[config.mk]
export PLATFORM = ihp-sg13g2
export DESIGN_NAME = multi_bit_syn_filt
export DESIGN_NICKNAME = d
export VERILOG_FILES = /design/src/rtl/multi_bit_syn_filt.sv
export SDC_FILE = /design/constraint.sdc
export NUM_CORES = 1
export LEC_CHECK = 0
export ABC_CLOCK_PERIOD_IN_PS = 800
export BUFFER_PORTS_ARGS = -buffer_cell sg13g2_buf_4
export CORE_ASPECT_RATIO = 1.1
export CORE_UTILIZATION = 45
export CTS_BUF_LIST = sg13g2_buf_4
export CTS_CLUSTER_SIZE = 7
export DETAILED_ROUTE_END_ITERATION = 8
export PLACE_DENSITY = 0.75
export SLEW_MARGIN = 25
export SYNTH_ARGS = -nofsm -noshare
export SYNTH_HDL_FRONTEND = slang
export SYNTH_SLANG_ARGS = --single-unit
export TNS_END_PERCENT = 20
[constraint.sdc]
create_clock -name CLK -period 0.8 [get_ports CLK]
set_input_delay 0.08 -clock CLK [delete_from_list [all_inputs] [get_ports CLK]]
set_output_delay 0.08 -clock CLK [all_outputs]
set_load 0.01 [all_outputs]
[src/rtl/multi_bit_syn_filt.sv]
// rtl/multi_bit_syn_filt.sv - bank of independent multi-flop synchronizers with per-bit glitch filter
// and registered rise/fall/any-change pulses.

module multi_bit_syn_filt #(
  parameter int                   BUS_WIDTH  = 4,
  parameter int                   NUM_STAGES = 2,
  parameter int                   FILT_CNT   = 3,
  parameter logic [BUS_WIDTH-1:0] RST_VAL    = {BUS_WIDTH{1'b0}}
) (
  input  logic                 CLK,
  input  logic                 RST,
  input  logic [BUS_WIDTH-1:0] ASYNC,
  output logic [BUS_WIDTH-1:0] SYNC,
  output logic [BUS_WIDTH-1:0] RISE,
  output logic [BUS_WIDTH-1:0] FALL,
  output logic                 CHG
);

  localparam int               CNT_W    = $clog2(FILT_CNT + 1);
  localparam logic [CNT_W-1:0] CNT_LAST = CNT_W'(FILT_CNT - 1);

  logic [BUS_WIDTH-1:0] r_chain [NUM_STAGES];
  logic [CNT_W-1:0]     r_cnt   [BUS_WIDTH];
  logic [BUS_WIDTH-1:0] r_sync;
  logic [BUS_WIDTH-1:0] r_rise;
  logic [BUS_WIDTH-1:0] r_fall;
  logic                 r_chg;

  logic [BUS_WIDTH-1:0] w_s;
  logic [BUS_WIDTH-1:0] w_diff;
  logic [BUS_WIDTH-1:0] w_upd;

  // Plain flop chain: stage 0 is the only capture point for the asynchronous input.
  always_ff @(posedge CLK) begin
    if (!RST) begin
      for (int k = 0; k < NUM_STAGES; k++) begin
        r_chain[k] <= RST_VAL;
      end
    end else begin
      r_chain[0] <= ASYNC;
      for (int k = 1; k < NUM_STAGES; k++) begin
        r_chain[k] <= r_chain[k-1];
      end
    end
  end

  assign w_s    = r_chain[NUM_STAGES-1];
  assign w_diff = w_s ^ r_sync;

  always_comb begin
    w_upd = '0;
    for (int i = 0; i < BUS_WIDTH; i++) begin
      w_upd[i] = w_diff[i] && (r_cnt[i] == CNT_LAST);
    end
  end

  // The counter only advances while the synced level disagrees with SYNC, so any return clears it.
  always_ff @(posedge CLK) begin
    if (!RST) begin
      for (int i = 0; i < BUS_WIDTH; i++) begin
        r_cnt[i] <= '0;
      end
      r_sync <= RST_VAL;
      r_rise <= '0;
      r_fall <= '0;
      r_chg  <= 1'b0;
    end else begin
      for (int i = 0; i < BUS_WIDTH; i++) begin
        if (!w_diff[i] || w_upd[i]) begin
          r_cnt[i] <= '0;
        end else begin
          r_cnt[i] <= r_cnt[i] + CNT_W'(1);
        end
      end
      r_sync <= r_sync ^ w_upd;
      r_rise <= w_upd & w_s;
      r_fall <= w_upd & ~w_s;
      r_chg  <= |w_upd;
    end
  end

  assign SYNC = r_sync;
  assign RISE = r_rise;
  assign FALL = r_fall;
  assign CHG  = r_chg;

endmodule
==> results of run 1 <==
## Yosys cell counts, drive strengths merged
library cell	instances
a21oi	1
a22oi	2
and2	8
buf	2
dfrbpq	29
inv	13
mux2	4
nand2	4
nand3b	4
nor2	12
nor2b	4
nor3	8
tiehi	1
xor2	4
## layout make-up
cell class / count / share of cell area [%]
clock buffer: 9 / 4.91
clock inverter: 3 / 0.614
sequential: 29 / 53.4
inverter: 13 / 2.66
multi-input combinational: 51 / 19.7
tie: 29 / 7.92
timing repair buffer: 21 / 10.7
## routing by layer
| metal | part of all wire [%] | track usage [%] | up-vias |
|---|---|---|---|
| Metal5 | 0.22 | 0 | - |
| Metal2 | 63 | 12.1 | 273 |
| Metal4 | 1.7 | 0 | 2 |
| Metal1 | - | - | 412 |
| Metal3 | 35 | 5.70 | 9 |
## cells by family (layout without fill, tap and decap cells)
logic type	Yosys count	count (layout)
AO/OA/AOI/OAI	3	3
AND/OR/NAND/NOR	40	40
flip-flops	29	29
other	1	29
XOR/XNOR	4	4
multiplexers	4	4
buffers and inverters	15	46
## registers in the layout (all words and copies together), names as in the netlist
register,flops
r_chain,8
SYNC,4
RISE,4
r_cnt,8
FALL,4
CHG,1
## worst max-delay path: cells and delay by family (launching register included)
kind / cells / cell delay, ps
AND/OR/NAND/NOR: 2 / 210
XOR/XNOR: 1 / 170
flip-flops: 1 / 220
## layout by cell type, fill, tap and decap left out
cell type / n
xor2_1: 4
inv_1: 16
nand2_1: 4
mux2_1: 4
dfrbpq_1: 29
nand3b_1: 4
buf_2: 1
nor2b_2: 4
buf_4: 27
a21oi_1: 1
nor2_1: 12
tiehi: 29
a22oi_1: 2
and2_1: 8
buf_1: 2
nor3_1: 8
## final timing paths
check,from,endpoint,slack [ps],cells past startpoint
worst max-delay path,SYNC[2]$_SDFFE_PN0P_,r_cnt[2][0]$_SDFF_PN0_,80,3
worst min register to register,r_chain[0][2]$_SDFF_PN0_,r_chain[0][6]$_SDFF_PN0_,260,1
worst min-delay path,ASYNC[0],r_chain[0][0]$_SDFF_PN0_,20,2
worst max register to register,SYNC[2]$_SDFFE_PN0P_,r_cnt[2][0]$_SDFF_PN0_,80,3
## power by group through the flow
stage                     clock network, mW  logic [mW]  registers (mW)
after CTS                             0.766      0.0614            1.99
after global placement                    0      0.0593            2.01
after detailed placement                  0      0.0607            2.01
final                                 0.735      0.0633            1.99
after global routing                  0.834      0.0724            1.99
after floorplan                           0      0.0476            2.01
==> results.sh, run 1 <==
export IMPL_wirelength_metal2_um=1700
export IMPL_slew_violations=0
export IMPL_cts_hold_buf=0
export IMPL_worstSetupPathType="reg -> reg"
export IMPL_fin_worst_skew_ps=2.46
export IMPL_finalSetupTns_ps=0
export IMPL_placed_cell_area_um2=2510
export IMPL_p_sw_mw=0.359
export IMPL_synthTopCellsByArea="dfrbpq_1 (69%), nor2_1 (4.2%), and2_1 (3.5%)"
export IMPL_synth_distinct_cells=14
export IMPL_dr_total_vias=696
export IMPL_die_x_um=99.7
export IMPL_clk_latency_ps=210
export IMPL_synth_top_area_share_pct=68.6
export IMPL_wl_um=2720
export IMPL_die_area_um2=10600
export IMPL_drt_pass1_iter_count=4
export IMPL_clock_path_buffers=2
export IMPL_cap_violations=0
export IMPL_start_util_pct=47.3
export IMPL_yosysTopAreaCell="dfrbpq_1"
export IMPL_worst_pin_slew_ps=123
export IMPL_cts_tree="done"
export IMPL_netlist_area_um2=2070
export IMPL_post_place_ws_ps=93.1
export IMPL_cts_resized=0
export IMPL_nWellTaps=0
export IMPL_yosysWarningCount=1
export IMPL_max_stage_delay_ps=220
export IMPL_groute_usage_overall_pct=4.26
export IMPL_portBuffers=18
export IMPL_diodes=0
export IMPL_grt_pass1_vias=717
export IMPL_finalHoldViolations=0
export IMPL_netlist_instances=96
export IMPL_crit_arrival_ps=810
export IMPL_grt_max_degree=9
export IMPL_antenna_found_initial=0
export IMPL_drc=0
export IMPL_postCtsSetupBuffers=0
export IMPL_clock_sinks=29
export IMPL_numCtsBuffers=9
export IMPL_synth_simple_gate_area_share_pct=17.5
export IMPL_h_tree_depth=3
export IMPL_n_fill_cell=229
export IMPL_setup_ws_ps=76.0
export IMPL_swShare_pct=12.9
export IMPL_power_mw=2.79
export IMPL_grt_setup_unrepaired="false"
export IMPL_p_per_area_nw_per_um2=1050
export IMPL_drt_iter0_drc=22
export IMPL_hpwl_um=2150
export IMPL_multi_input_area_um2=524
export IMPL_core_um2=4380
export IMPL_period_needed_ps=724
export IMPL_hold_ws_ps=21.9
export IMPL_p_leak_nw=121
export IMPL_slew_headroom_pct=95.1
export IMPL_ys_seq_area_share_pct=68.6
export IMPL_grt_pass1_wl_um=4480
export IMPL_synth_mux_area_share_pct=3.51
export IMPL_synth_area_per_cell_um2=21.6
export IMPL_crit_path_start_kind="flop"
export IMPL_irDropWorstVdd_uv=11600
export IMPL_p_clk_share_pct=26.3
export IMPL_combPwrFrac_pct=2.3
export IMPL_power_frac_seq_pct=71.4
export IMPL_clkTransAtPathRegs_ps=30
export IMPL_area_delta_synth_final_pct=28.4
export IMPL_synth_seq_cells=29
export IMPL_grt_overflow=0
export IMPL_wl_metal4_um=46
export IMPL_nNetsFinal=160
export IMPL_synth_compound_area_share_pct=1.49
export IMPL_fmax_mhz=1380
export IMPL_fin_area_um2=2660
export IMPL_viasPerCell=4.49
export IMPL_cp_cell_sequence="xor2_1 -> nand3b_1 -> nor2_1"
export IMPL_finalNonFillerCells=155
export IMPL_post_place_cells=143
export IMPL_std_cell_rows=18
export IMPL_synth_xor_area_share_pct=2.80
export IMPL_place_congestion=0.458
export IMPL_postLayoutCoreUtil_pct=60.7
export IMPL_seq_area_um2=1420
export IMPL_end_kind="flop"
export IMPL_root_buffer="buf_4"
export IMPL_cp_max_fo=4
export IMPL_wire_per_inst_um=17.5
export IMPL_crit_slowest_cell="dfrbpq_1"
export IMPL_synth_comb_area_leader="simple AND/OR/NAND/NOR gates"
export IMPL_die_h_um=106
export IMPL_p_int_mw=2.43
export IMPL_wl_metal3_um=965
export IMPL_drtAntennaViolNets=0
export IMPL_drv_fanout=0
export IMPL_io_pins=19
export IMPL_setup_viol=0
export IMPL_crit_required_ps=880
export IMPL_post_route_period_util_pct=90.5
export IMPL_outcome="completed"
export IMPL_hp_class="in -> reg"
export IMPL_drive_above_1_share_pct=20.6
Power figures use the tool's default switching activity.
==> run 2: changes to the inputs <==
--- a/config.mk
+++ b/config.mk
@@ -5,7 +5,7 @@
 export SDC_FILE = /design/constraint.sdc
 export NUM_CORES = 1
 export LEC_CHECK = 0
-export ABC_CLOCK_PERIOD_IN_PS = 800
+export ABC_CLOCK_PERIOD_IN_PS = 900
 export BUFFER_PORTS_ARGS = -buffer_cell sg13g2_buf_4
 export CORE_ASPECT_RATIO = 1.1
 export CORE_UTILIZATION = 45
==> constraint.sdc (replaced) <==
create_clock -name CLK -period 0.9 [get_ports CLK]
set_input_delay 0.09 -clock CLK [delete_from_list [all_inputs] [get_ports CLK]]
set_output_delay 0.09 -clock CLK [all_outputs]
set_load 0.01 [all_outputs]
==> run 2 against run 1 <==
Power decreased by 11%. Critical path depth unchanged. Hold slack improved by 8.9 ps. Combinational power decreased by 14%. Routed wire length decreased by 1.5%. Maximum frequency decreased by 1.4%. Flip-flop and latch count unchanged. Cell area decreased by 0.34%. Setup slack improved by 90 ps. Largest cell class unchanged. Largest power group unchanged. Via count increased by 0.57%.
==> results.sh, run 2 (synthesized netlist as in run 1, its figures left out) <==
export IMPL_outcome="completed"
export IMPL_post_route_period_util_pct=81.6
export IMPL_reg_largest_list="r_chain: 8 flops, r_cnt: 8 flops"
export IMPL_hp_class="in -> reg"
export IMPL_n_fill_cell=233
export IMPL_period_needed_ps=734
export IMPL_worst_r2r_cell_count=3
export IMPL_dr_total_vias=700
export IMPL_placed_cell_area_um2=2500
export IMPL_wire_per_inst_um=17.4
export IMPL_worst_pin_slew_ps=117
export IMPL_viasPerCell=4.55
export IMPL_cts_tree="done"
export IMPL_slew_violations=0
export IMPL_h_tree_depth=3
export IMPL_die_area_um2=10600
export IMPL_grt_pass1_vias=724
export IMPL_die_h_um=106
export IMPL_crit_arrival_ps=810
export IMPL_final_cell_mix="dfrbpq_1 (29), tiehi (29), buf_4 (27)"
export IMPL_hold_depth=2
export IMPL_io_pins=19
export IMPL_finalHoldViolations=0
export IMPL_cts_hold_buf=0
export IMPL_postLayoutCoreUtil_pct=60.5
export IMPL_portBuffers=18
export IMPL_worstReg2RegStart="SYNC[1]$_SDFFE_PN0P_"
export IMPL_slew_headroom_pct=95.3
export IMPL_drv_fanout=0
export IMPL_hpwl_um=2120
export IMPL_nNetsFinal=159
export IMPL_clock_path_buffers=2
export IMPL_min_to="r_chain[0][1]$_SDFF_PN0_"
export IMPL_hp_start="ASYNC[1]"
export IMPL_start_util_pct=47.3
export IMPL_root_buffer="buf_4"
export IMPL_setup_ws_ps=166
export IMPL_grt_setup_unrepaired="false"
export IMPL_grt_pass1_wl_um=4590
export IMPL_groute_usage_overall_pct=4.24
export IMPL_clkTransAtPathRegs_ps=40
export IMPL_crit_required_ps=980
export IMPL_end_kind="flop"
export IMPL_core_um2=4380
export IMPL_r2r_slack_ps=170
export IMPL_std_cell_rows=18
export IMPL_nWellTaps=0
export IMPL_diodes=0
export IMPL_fmax_mhz=1360
export IMPL_clk_latency_ps=210
export IMPL_postCtsSetupBuffers=0
export IMPL_cts_resized=0
export IMPL_area_delta_synth_final_pct=28.0
export IMPL_setup_viol=0
export IMPL_drt_iter0_drc=29
export IMPL_fin_area_um2=2650
export IMPL_drive_above_1_share_pct=20.1
export IMPL_wl_um=2680
export IMPL_drtAntennaViolNets=0
export IMPL_p_per_area_nw_per_um2=940
export IMPL_antenna_found_initial=0
export IMPL_drc=0
export IMPL_die_x_um=99.7
export IMPL_fin_worst_skew_ps=2.28
export IMPL_cap_violations=0
export IMPL_finalSetupTns_ps=0
export IMPL_clock_sinks=29
export IMPL_drt_pass1_iter_count=4
export IMPL_rr_endpoint="r_cnt[1][0]$_SDFF_PN0_"
export IMPL_place_congestion=0.455
export IMPL_grt_max_degree=9
export IMPL_irDropWorstVdd_uv=4880
export IMPL_worstSetupPathType="reg -> reg"
export IMPL_post_place_ws_ps=169
export IMPL_numCtsBuffers=9
export IMPL_grt_overflow=0
export IMPL_crit_path_start_kind="flop"
export IMPL_cp_max_fo=4
export IMPL_p_leak_nw=121
run 2: cell types whose count changed in the layout (fill, tap and decap cells not counted), sizes merged:
cell / change
buf: -1
run 2: worst max path at each step:
stage	from	to	slack [ps]
after floorplan	SYNC[1]$_SDFFE_PN0P_	r_cnt[1][0]$_SDFF_PN0_	260
after global placement	SYNC[2]$_SDFFE_PN0P_	r_cnt[2][0]$_SDFF_PN0_	210
after detailed placement	SYNC[2]$_SDFFE_PN0P_	r_cnt[2][0]$_SDFF_PN0_	170
after CTS	SYNC[2]$_SDFFE_PN0P_	r_cnt[2][0]$_SDFF_PN0_	150
after global routing	SYNC[2]$_SDFFE_PN0P_	r_cnt[2][0]$_SDFF_PN0_	80
final	SYNC[1]$_SDFFE_PN0P_	r_cnt[1][0]$_SDFF_PN0_	170
run 2: power breakdown:
| group | internal, mW | switching, mW | total (mW) |
|---|---|---|---|
| sequential | 1.77 | 0.00752 | 1.77 |
| clock | 0.374 | 0.288 | 0.663 |
| combinational | 0.0223 | 0.0321 | 0.0544 |
run 2: metrics by stage:
stage,instances,hold slack (ps),power [mW]
after detailed placement,142,247,1.84
after CTS,154,24.8,2.52
final,154,30.8,2.49
after floorplan,124,181,1.83
after global routing,154,11.9,2.58
after global placement,142,246,1.84
run 2: metal layers:
layer | share of wire, % | up-vias | wire length (µm) | track usage, %
Metal4 | 0.71 | 0 | 19 | 0
Metal5 | 0 | - | 0 | 0
Metal2 | 62 | 277 | 1650 | 11.8
Metal1 | - | 415 | - | -
Metal3 | 38 | 8 | 1010 | 5.92
run 2: worst max-delay path, cell delays in order (launching register included):
cell,delay (ps)
dfrbpq_1,220
xor2_1,160
nand3b_1,140
nor2_1,90
run 2: layout make-up:
cell class	count	area, µm²	share of cell area, %
clock buffers	9	131	4.93
clock inverters	3	16.3	0.616
inverters	13	70.8	2.67
multi-input cells	51	524	19.8
flip-flops and latches	29	1420	53.6
tie cells	29	210	7.95
repair buffers	20	276	10.4
==> run 3: changes to the inputs <==
--- a/config.mk
+++ b/config.mk
@@ -5,7 +5,8 @@
 export SDC_FILE = /design/constraint.sdc
 export NUM_CORES = 1
 export LEC_CHECK = 0
-export ABC_CLOCK_PERIOD_IN_PS = 900
+export ABC_AREA = 1
+export ABC_CLOCK_PERIOD_IN_PS = 800
 export BUFFER_PORTS_ARGS = -buffer_cell sg13g2_buf_4
 export CORE_ASPECT_RATIO = 1.1
 export CORE_UTILIZATION = 45
==> constraint.sdc (replaced) <==
create_clock -name CLK -period 0.8 [get_ports CLK]
set_input_delay 0.08 -clock CLK [delete_from_list [all_inputs] [get_ports CLK]]
set_output_delay 0.08 -clock CLK [all_outputs]
set_load 0.01 [all_outputs]
==> run 3 against run 2 <==
Largest power group unchanged. Sequential power rose by 12%. Largest cell class unchanged. Maximum frequency rose by 3.7%. Die area rose by 1.8%. Combinational power rose by 41%. Setup slack got worse by 74 ps. Power rose by 14%. Global-route usage rose by 0.058 points. Clock-buffer cell count did not move. Via count rose by 10%. Routed wire length rose by 9.7%. Clock power rose by 15%. Critical path type unchanged.
==> results.sh, run 3 <==
export IMPL_numCtsBuffers=9
export IMPL_wire_per_inst_um=17.5
export IMPL_drt_pass1_iter_count=4
export IMPL_finalHoldViolations=0
export IMPL_drc=0
export IMPL_synthTopCellsByArea="dfrbpq_1 (67%), inv_1 (4.9%), nand2_1 (4.8%)"
export IMPL_synth_distinct_cells=23
export IMPL_crit_path_start_kind="flop"
export IMPL_clock_sinks=29
export IMPL_period_needed_ps=708
export IMPL_highest_layer="Metal4"
export IMPL_end_kind="flop"
export IMPL_worst_r2r_cell_count=3
export IMPL_nWellTaps=0
export IMPL_setup_viol=0
export IMPL_placed_cell_area_um2=2570
export IMPL_root_buffer="buf_4"
export IMPL_slew_violations=0
export IMPL_cts_tree="done"
export IMPL_dr_total_vias=770
export IMPL_netlist_instances=109
export IMPL_clk_latency_ps=210
export IMPL_critPathTopFamily="simple AND/OR/NAND/NOR gates"
export IMPL_r2r_slack_ps=90
export IMPL_hp_start="ASYNC[2]"
export IMPL_reg_largest_list="r_chain: 8 flops, r_cnt: 8 flops"
export IMPL_min_to="r_chain[0][2]$_SDFF_PN0_"
export IMPL_fmax_mhz=1410
export IMPL_hp_class="in -> reg"
export IMPL_outcome="completed"
export IMPL_die_h_um=107
export IMPL_post_synth_top_count_cell="dfrbpq_1"
export IMPL_core_um2=4440
export IMPL_cap_violations=0
export IMPL_cp_cell_sequence="xnor2_1 -> nand2b_2 -> nor2_1"
export IMPL_slew_headroom_pct=93.0
export IMPL_finalNonFillerCells=168
export IMPL_cp_num_buf_inv=0
export IMPL_synth_area_per_cell_um2=19.5
export IMPL_worstSetupPathType="reg -> reg"
export IMPL_drive_above_1_share_pct=25.0
export IMPL_std_cell_rows=18
export IMPL_finalSetupTns_ps=0
export IMPL_diodes=0
export IMPL_grt_pass1_vias=817
export IMPL_power_mw=2.83
export IMPL_wl_metal4_um=2
export IMPL_p_per_area_nw_per_um2=1040
export IMPL_start_util_pct=47.9
export IMPL_post_place_ws_ps=125
export IMPL_setup_ws_ps=92.2
export IMPL_synthTopCellsByCount="dfrbpq_1 (29), inv_1 (19), nand2_1 (14)"
export IMPL_clkTransAtPathRegs_ps=40
export IMPL_worstReg2RegStart="SYNC[0]$_SDFFE_PN0P_"
export IMPL_portBuffers=18
export IMPL_seq_area_um2=1420
export IMPL_antenna_found_initial=0
export IMPL_crit_arrival_ps=790
export IMPL_area_delta_synth_final_pct=28.6
export IMPL_h_tree_depth=3
export IMPL_synth_seq_cells=29
export IMPL_post_place_cells=155
export IMPL_synth_top_area_share_pct=66.8
export IMPL_fin_worst_skew_ps=4.55
export IMPL_multi_input_area_um2=546
export IMPL_crit_slowest_cell="dfrbpq_1"
export IMPL_hold_depth=3
export IMPL_synth_top_flop_cell="dfrbpq_1"
export IMPL_postCtsSetupBuffers=0
export IMPL_final_cell_mix="dfrbpq_1 (29), tiehi (29), buf_4 (27)"
export IMPL_p_leak_nw=122
export IMPL_grt_pass1_wl_um=4750
export IMPL_max_stage_delay_ps=210
export IMPL_postLayoutCoreUtil_pct=61.6
export IMPL_drt_iter0_drc=36
export IMPL_crit_required_ps=880
export IMPL_hold_ws_ps=14.9
export IMPL_fin_area_um2=2740
export IMPL_ys_seq_area_share_pct=66.8
export IMPL_irDropWorstVdd_uv=8340
export IMPL_n_fill_cell=224
export IMPL_grt_overflow=0
export IMPL_clock_path_buffers=2
export IMPL_groute_usage_overall_pct=4.30
export IMPL_rr_endpoint="r_cnt[0][0]$_SDFF_PN0_"
export IMPL_grt_setup_unrepaired="false"
export IMPL_die_x_um=101
export IMPL_drtAntennaViolNets=0
export IMPL_post_route_period_util_pct=88.5
export IMPL_nNetsFinal=173
export IMPL_viasPerCell=4.58
export IMPL_hpwl_um=2230
export IMPL_grt_max_degree=9
export IMPL_yosysWarningCount=1
export IMPL_worst_pin_slew_ps=175
export IMPL_drv_fanout=0
export IMPL_wl_um=2940
export IMPL_netlist_area_um2=2130
export IMPL_wl_metal3_um=1070
export IMPL_die_area_um2=10800
export IMPL_place_congestion=0.471
export IMPL_yosysTopAreaCell="dfrbpq_1"
export IMPL_wirelength_metal2_um=1870
export IMPL_io_pins=19
export IMPL_cp_max_fo=5
-- run 3: cell count changes after synthesis, sizes merged, moves of 5 or more --
cell / previous run / this run
nand2: 4 / 17
inv: 13 / 21
nor4: 0 / 5
and2: 8 / 1
-- run 3: per-layer routing --
layer / vias up / track usage (%)
Metal5: - / 0
Metal4: 0 / 0
Metal3: 2 / 5.76
Metal2: 316 / 12.2
Metal1: 452 / -
-- run 3: repair_timing --
action | in CTS | in global routing
hold buffers | 0 | 1
hold endpoints to repair | 0 | 1
resized for setup | 0 | 0
-- run 3: worst min-delay path: cells and delay by family --
family,cells,cell delay (ps)
buf+inv,2,90
simple gates,1,30
-- run 3: power breakdown --
part / internal (mW) / switching (mW)
combinational: 0.0300 / 0.0466
clock: 0.421 / 0.341
sequential: 1.99 / 0.00894
-- run 3: worst max-delay path by stage --
| stage | start | end | slack (ps) | cells after the start |
|---|---|---|---|---|
| 2_1_floorplan | SYNC[0]$_SDFFE_PN0P_ | r_cnt[0][1]$_SDFF_PN0_ | 160 | 3 |
| 3_3_place_gp | SYNC[0]$_SDFFE_PN0P_ | r_cnt[0][1]$_SDFF_PN0_ | 140 | 3 |
| 3_5_place_dp | SYNC[2]$_SDFFE_PN0P_ | CHG$_SDFF_PN0_ | 130 | 4 |
| 4_1_cts | SYNC[0]$_SDFFE_PN0P_ | r_cnt[0][0]$_SDFF_PN0_ | 80 | 3 |
| 5_1_grt | SYNC[0]$_SDFFE_PN0P_ | r_cnt[0][0]$_SDFF_PN0_ | 20 | 3 |
| 6_report | SYNC[0]$_SDFFE_PN0P_ | r_cnt[0][0]$_SDFF_PN0_ | 90 | 3 |
-- run 3: cell type report --
type	count	area share (%)
inverter	21	4.44
multi-input combinational	56	19.9
tie	29	7.69
clock inverter	3	0.596
sequential	29	51.9
clock buffer	9	4.77
timing repair buffer	21	10.7
-- run 3: cells by family after synthesis --
| kind of cell | count (synthesis) | share of synthesized area [%] |
|---|---|---|
| buffers and inverters | 23 | 7.25 |
| XOR/XNOR | 3 | 2.05 |
| AND/OR/NAND/NOR | 45 | 19.9 |
| flip-flops | 29 | 66.8 |
| AO/OA/AOI/OAI | 8 | 3.67 |
| other | 1 | 0.341 |
